<file path="config.mk">
export PLATFORM = asap7
export DESIGN_NAME = regfile_wr_arbiter
export DESIGN_NICKNAME = d
export VERILOG_FILES = /design/src/rtl/regfile_wr_arbiter_pkg.sv /design/src/rtl/decoder.sv /design/src/rtl/regfile_wr_arbiter_rr_arbiter.sv /design/src/rtl/regfile_wr_arbiter.sv
export SDC_FILE = /design/constraint.sdc
export NUM_CORES = 1
export LEC_CHECK = 0
export BUFFER_PORTS_ARGS = -buffer_cell BUFx2_ASAP7_75t_R
export CAP_MARGIN = 20
export CORE_MARGIN = 0.5
export CORE_UTILIZATION = 46
export CORNER = TC
export CTS_CLUSTER_DIAMETER = 15
export DETAILED_ROUTE_END_ITERATION = 7
export PLACE_DENSITY_LB_ADDON = 0.15
export SLEW_MARGIN = 20
export SYNTH_ARGS = -nofsm -noshare
export SYNTH_HDL_FRONTEND = slang
export SYNTH_SLANG_ARGS = --single-unit
</file>
<file path="constraint.sdc">
# times in ps, capacitances in fF
create_clock -name clock -period 335 [get_ports clock]
set_input_delay 16.75 -clock clock [delete_from_list [all_inputs] [get_ports clock]]
set_output_delay 16.75 -clock clock [all_outputs]
set_load 2 [all_outputs]
</file>
<file path="src/rtl/regfile_wr_arbiter_pkg.sv">
// regfile_wr_arbiter_pkg: shared register-file geometry for the writeback arbiter.
package regfile_wr_arbiter_pkg;
    localparam int RF_ADDR_W   = 5;
    localparam int RF_DATA_W   = 32;
    localparam int RF_NUM_REGS = 2 ** RF_ADDR_W;
    localparam logic [RF_ADDR_W-1:0] REG_ZERO = 5'd0;
endpackage

</file>
<file path="src/rtl/decoder.sv">
// decoder: enable-gated binary to one-hot decode.
module decoder #(
    parameter int IN_W = 5
) (
    input  logic [IN_W-1:0]      i_sel,
    input  logic                 i_en,
    output logic [2**IN_W-1:0]   o_dec
);
    always_comb o_dec = i_en ? (2**IN_W)'(1) << i_sel : '0;
endmodule

</file>
<file path="src/rtl/regfile_wr_arbiter_rr_arbiter.sv">
// rr_arbiter: round-robin search of valid starting at ptr, wrapping modulo N.
module rr_arbiter #(
    parameter int N     = 3,
    parameter int IDX_W = $clog2(N)
) (
    input  logic [N-1:0]     i_valid,
    input  logic [IDX_W-1:0] i_ptr,
    output logic [N-1:0]     o_grant,
    output logic [IDX_W-1:0] o_idx,
    output logic             o_any
);
    logic [IDX_W-1:0] w_cand;
    always_comb begin
        o_grant = '0;
        o_idx   = '0;
        o_any   = 1'b0;
        w_cand  = '0;
        for (int k = 0; k < N; k++) begin
            w_cand = (int'(i_ptr) + k >= N) ? IDX_W'(int'(i_ptr) + k - N) : IDX_W'(int'(i_ptr) + k);
            if (!o_any && i_valid[w_cand]) begin
                o_grant[w_cand] = 1'b1;
                o_idx           = w_cand;
                o_any           = 1'b1;
            end
        end
    end
endmodule

</file>
<file path="src/rtl/regfile_wr_arbiter.sv">
// regfile_wr_arbiter: round-robin share of the regfile write port plus a busy scoreboard.
module regfile_wr_arbiter
    import regfile_wr_arbiter_pkg::*;
#(
    parameter int NUM_REQ  = 3,
    parameter int ADDR_W   = RF_ADDR_W,
    parameter int DATA_W   = RF_DATA_W,
    parameter int NUM_REGS = 2 ** ADDR_W
) (
    input  logic                      clock,
    input  logic                      reset,
    input  logic [NUM_REQ-1:0]        req_valid,
    input  logic [NUM_REQ*ADDR_W-1:0] req_addr,
    input  logic [NUM_REQ*DATA_W-1:0] req_data,
    output logic [NUM_REQ-1:0]        req_ready,
    input  logic                      rsv_valid,
    input  logic [ADDR_W-1:0]         rsv_addr,
    output logic [NUM_REGS-1:0]       wr_en,
    output logic [ADDR_W-1:0]         wr_addr,
    output logic [DATA_W-1:0]         wr_data,
    output logic [NUM_REGS-1:0]       busy
);
    localparam int IDX_W = $clog2(NUM_REQ);

    logic [IDX_W-1:0]    r_ptr;
    logic [NUM_REGS-1:0] r_wr_en;
    logic [ADDR_W-1:0]   r_wr_addr;
    logic [DATA_W-1:0]   r_wr_data;
    logic [NUM_REGS-1:0] r_busy;

    logic [NUM_REQ-1:0]  w_grant;
    logic [IDX_W-1:0]    w_idx;
    logic                w_any;
    logic                w_xfer;
    logic [ADDR_W-1:0]   w_addr;
    logic [DATA_W-1:0]   w_data;
    logic [NUM_REGS-1:0] w_wr_dec;
    logic [NUM_REGS-1:0] w_rsv_dec;

    rr_arbiter #(.N(NUM_REQ), .IDX_W(IDX_W)) u_arb (
        .i_valid (req_valid),
        .i_ptr   (r_ptr),
        .o_grant (w_grant),
        .o_idx   (w_idx),
        .o_any   (w_any)
    );

    // Grants are suppressed while reset is held so nothing is accepted and then discarded.
    assign req_ready = reset ? w_grant : '0;
    assign w_xfer    = reset && w_any;
    assign w_addr    = req_addr[w_idx*ADDR_W +: ADDR_W];
    assign w_data    = req_data[w_idx*DATA_W +: DATA_W];

    // r0 is hardwired zero: its writes are accepted but never enabled or reserved.
    decoder #(.IN_W(ADDR_W)) u_wr_dec (
        .i_sel (w_addr),
        .i_en  (w_xfer && w_addr != ADDR_W'(REG_ZERO)),
        .o_dec (w_wr_dec)
    );

    decoder #(.IN_W(ADDR_W)) u_rsv_dec (
        .i_sel (rsv_addr),
        .i_en  (rsv_valid && rsv_addr != ADDR_W'(REG_ZERO)),
        .o_dec (w_rsv_dec)
    );

    always_ff @(posedge clock or negedge reset) begin
        if (!reset) begin
            r_ptr     <= '0;
            r_wr_en   <= '0;
            r_wr_addr <= '0;
            r_wr_data <= '0;
            r_busy    <= '0;
        end else begin
            r_wr_en <= w_wr_dec;
            r_busy  <= (r_busy & ~w_wr_dec) | w_rsv_dec;
            if (w_xfer) begin
                r_ptr     <= (w_idx == IDX_W'(NUM_REQ - 1)) ? '0 : w_idx + 1'b1;
                r_wr_addr <= w_addr;
                r_wr_data <= w_data;
            end
        end
    end

    assign wr_en   = r_wr_en;
    assign wr_addr = r_wr_addr;
    assign wr_data = r_wr_data;
    assign busy    = r_busy;
endmodule

</file>
==> impl_metrics.tcl <==
set metrics [dict create \
    status "completed" \
    swShare_pct 37.03 \
    netlist_instances 553 \
    drt-initial-drc-count 109 \
    cts-buffers-inserted 9 \
    synth_xor_area_share_pct 0 \
    dr.pass1.iters 5 \
    power.internal_mw 0.7216 \
    cts.htree.levels 3 \
    synth-compound-area-share_pct 23.59 \
    setup_viol_count_final 0 \
    cts_tree "done" \
    grt_pass1_wl_mm 2.801 \
    yosysTopAreaCellShare_pct 49.28 \
    track_usage_pct 11.18 \
    coreArea_sq_um 163.8 \
    switchingPower_mw 0.4244 \
    finalCritPeriodShare_pct 96.94 \
    slew_viol_final 0 \
    io_buffers 223 \
    initial_core_util_pct 47.44 \
    layout_common_cells "BUFx2 (230), INVx1 (108), DFFASRHQNx1 (101), TIEHIx1 (101), AO21x1 (73)" \
    worstPathMaxFanout 6 \
    drive_gt1_share_pct 49.05 \
    synthTopCellsByArea "DFFASRHQNx1 (49%), AO21x1 (8.3%), OAI22x1 (6.4%), INVx1 (6.2%), OA211x2 (5.6%)" \
    p_clk_share_pct 18.7 \
    wl_m4_um 230 \
    fin_total_pwr_mw 1.146 \
    startpoint_type "register" \
    rsz0062_at_grt "no" \
    dpl.hpwl_mm 1.407 \
    fillCellCount 895 \
    synth_fa_ha_area_share_pct 0 \
    synth_comb_area_leader "compound AO/OA/AOI/OAI gates" \
    drt-total-wl_mm 1.787 \
    ios 226 \
    drc 0 \
    detail_route.wl_per_cell_um 1.814 \
    grt_pass1_vias 6019 \
    synth.distinct_cells 33 \
    gp_congestion 0.5677 \
    fin_skew_ps 4.137 \
    synthToLayoutAreaGrowth_pct 34.19 \
    numClockSinks 101 \
    design.die.area_sq_um 195.9 \
    vias 6236 \
    synth_top_area_cell "DFFASRHQNx1" \
    p_seq_share_pct 40.7 \
    fin_crit_ps 324.8 \
    chipWidth_um 14.00 \
    synth_simple_gate_area_share_pct 17.23 \
    p_leak_nw 75.59 \
    clock_latency_ps 66 \
    antenna_left 0 \
    drt-m2-wl_um 620 \
    final_util_pct 63.66 \
    synth_warnings 1 \
    grt.overflow.total 0 \
    relSlewSlack_pct 40.94 \
    cp.required_ps 383 \
    power_frac_comb_pct 40.7 \
    synth_seq_cells 101 \
    synth_area_per_cell_sq_um 0.1405 \
    fp.dieH_um 14.00 \
    root_buffer "BUFx4" \
    max_freq_mhz 3079 \
    p_per_area_mw_per_mm2 10990 \
    tightestPinTransition_ps 189.0 \
    rows 47 \
    maxCapViolations 0 \
    crit_type "reg2reg" \
    via_per_inst 6.331 \
    vdd_ir_drop_max_mv 3.079 \
    path_clk_slew_ps 31 \
    endpoint_kind "register" \
    ys_seq_area_share_pct 49.28 \
    routed-wl-m3_um 829 \
    cp.arrival_ps 372 \
    grt_max_degree 104 \
    finalNetCount 1008 \
    hold_viol 0 \
    final_common_cell "BUFx2" \
    antenna_cells 0 \
    hp-class "in2reg" \
    synth_area_sq_um 77.70 \
    clockBufferDepth 2 \
    finalSetupTns_ps 0 \
]
## flip-flops by register name (all words and copies together), names as in the netlist
signal / cells
busy: 31
wr_addr: 5
wr_en: 31
r_ptr: 2
wr_data: 32
## through the flow
step / instances / hold slack [ps] / setup slack (ps) / area, sq um
after detailed placement: 953 / 57.56 / 7.460 / 99.90
after global routing: 985 / 4.212 / 0.1997 / 104.3
after floorplan: 654 / -4.413 / 7.919 / 82.11
after global placement: 953 / 56.69 / 10.96 / 99.90
after CTS: 980 / 4.728 / 0.3317 / 103.2
final: 985 / 6.225 / 10.24 / 104.3
## critical path, stage by stage, from the launching register on
cell and delay, ps:
DFFASRHQNx1 66, BUFx3 30, BUFx6f 20, AO221x1 39
BUFx6f 24, AND2x4 19, OAI22x1 28, NOR2x2 29
AND3x4 36, OAI22x1 12
## worst paths after layout
path | from | end | slack (ps) | cells past startpoint
max | r_ptr[0]$_DFFE_PN0P_ | busy[23]$_DFF_PN0_ | 10 | 9
min | req_addr[13] | wr_en[22]$_DFF_PN0_ | 6 | 4
max reg2reg | r_ptr[0]$_DFFE_PN0P_ | busy[23]$_DFF_PN0_ | 10 | 9
min reg2reg | busy[28]$_DFF_PN0_ | busy[28]$_DFF_PN0_ | 56 | 1
max in group asynchronous | reset | wr_addr[4]$_DFFE_PN0P_ | 261 | 4
min in group asynchronous | reset | busy[21]$_DFF_PN0_ | 9 | 4
## cells by family (layout without fill, tap and decap cells)
family,after synthesis,in the layout
buf+inv,144,381
simple gates,141,141
flops,101,101
other cells,2,103
compound gates,165,165
## synth_stat cells (all sizes together)
master / count
INV: 110
AO22: 2
OAI21: 3
AOI22: 1
NAND2: 10
AO32: 1
OAI22: 34
OA211: 37
TIEHI: 1
TIELO: 1
AOI211: 1
DFFASRHQN: 101
OA22: 2
AO221: 2
OA21: 4
BUF: 34
AND3: 34
OR3: 9
AO21: 76
AOI221: 1
OR2: 35
NOR2: 5
AOI21: 1
AND2: 48
## final cells by class
| cell class | count | area [sq um] | share of cell area (%) |
|---|---|---|---|
| sequential | 101 | 38.29 | 36.72 |
| clock inverter | 5 | 0.9623 | 0.9229 |
| tie | 103 | 4.505 | 4.321 |
| inverter | 110 | 4.841 | 4.643 |
| multi-input combinational | 306 | 32.15 | 30.83 |
| clock buffer | 11 | 1.298 | 1.245 |
| tap | 94 | 2.741 | 2.629 |
| timing repair buffer | 255 | 19.48 | 18.68 |
## power by group through the flow
| stage | registers, mW | clock network [mW] | logic, mW |
|---|---|---|---|
| 3_3_place_gp | 0.474 | 0 | 0.447 |
| 2_1_floorplan | 0.467 | 0 | 0.302 |
| 5_1_grt | 0.470 | 0.226 | 0.490 |
| 4_1_cts | 0.466 | 0.216 | 0.459 |
| 3_5_place_dp | 0.477 | 0 | 0.453 |
| 6_report | 0.466 | 0.214 | 0.466 |
## metal layers
metal	track usage [%]	vias to the layer above
M1	-	2372
M2	24.43	3259
M3	21.68	483
M4	4.621	118
M5	4.598	2
M6	0	2
M7	0	-
## what timing repair did
| action | in CTS | in global routing |
|---|---|---|
| setup endpoints to repair | 2 | 40 |
| resized for setup | 6 | 15 |
| setup buffers | 3 | 4 |
| pin swaps | 0 | 5 |
| endpoints found under the hold margin | 131 | 1 |
| hold buffers | 8 | 1 |
Power figures use the tool's default switching activity.
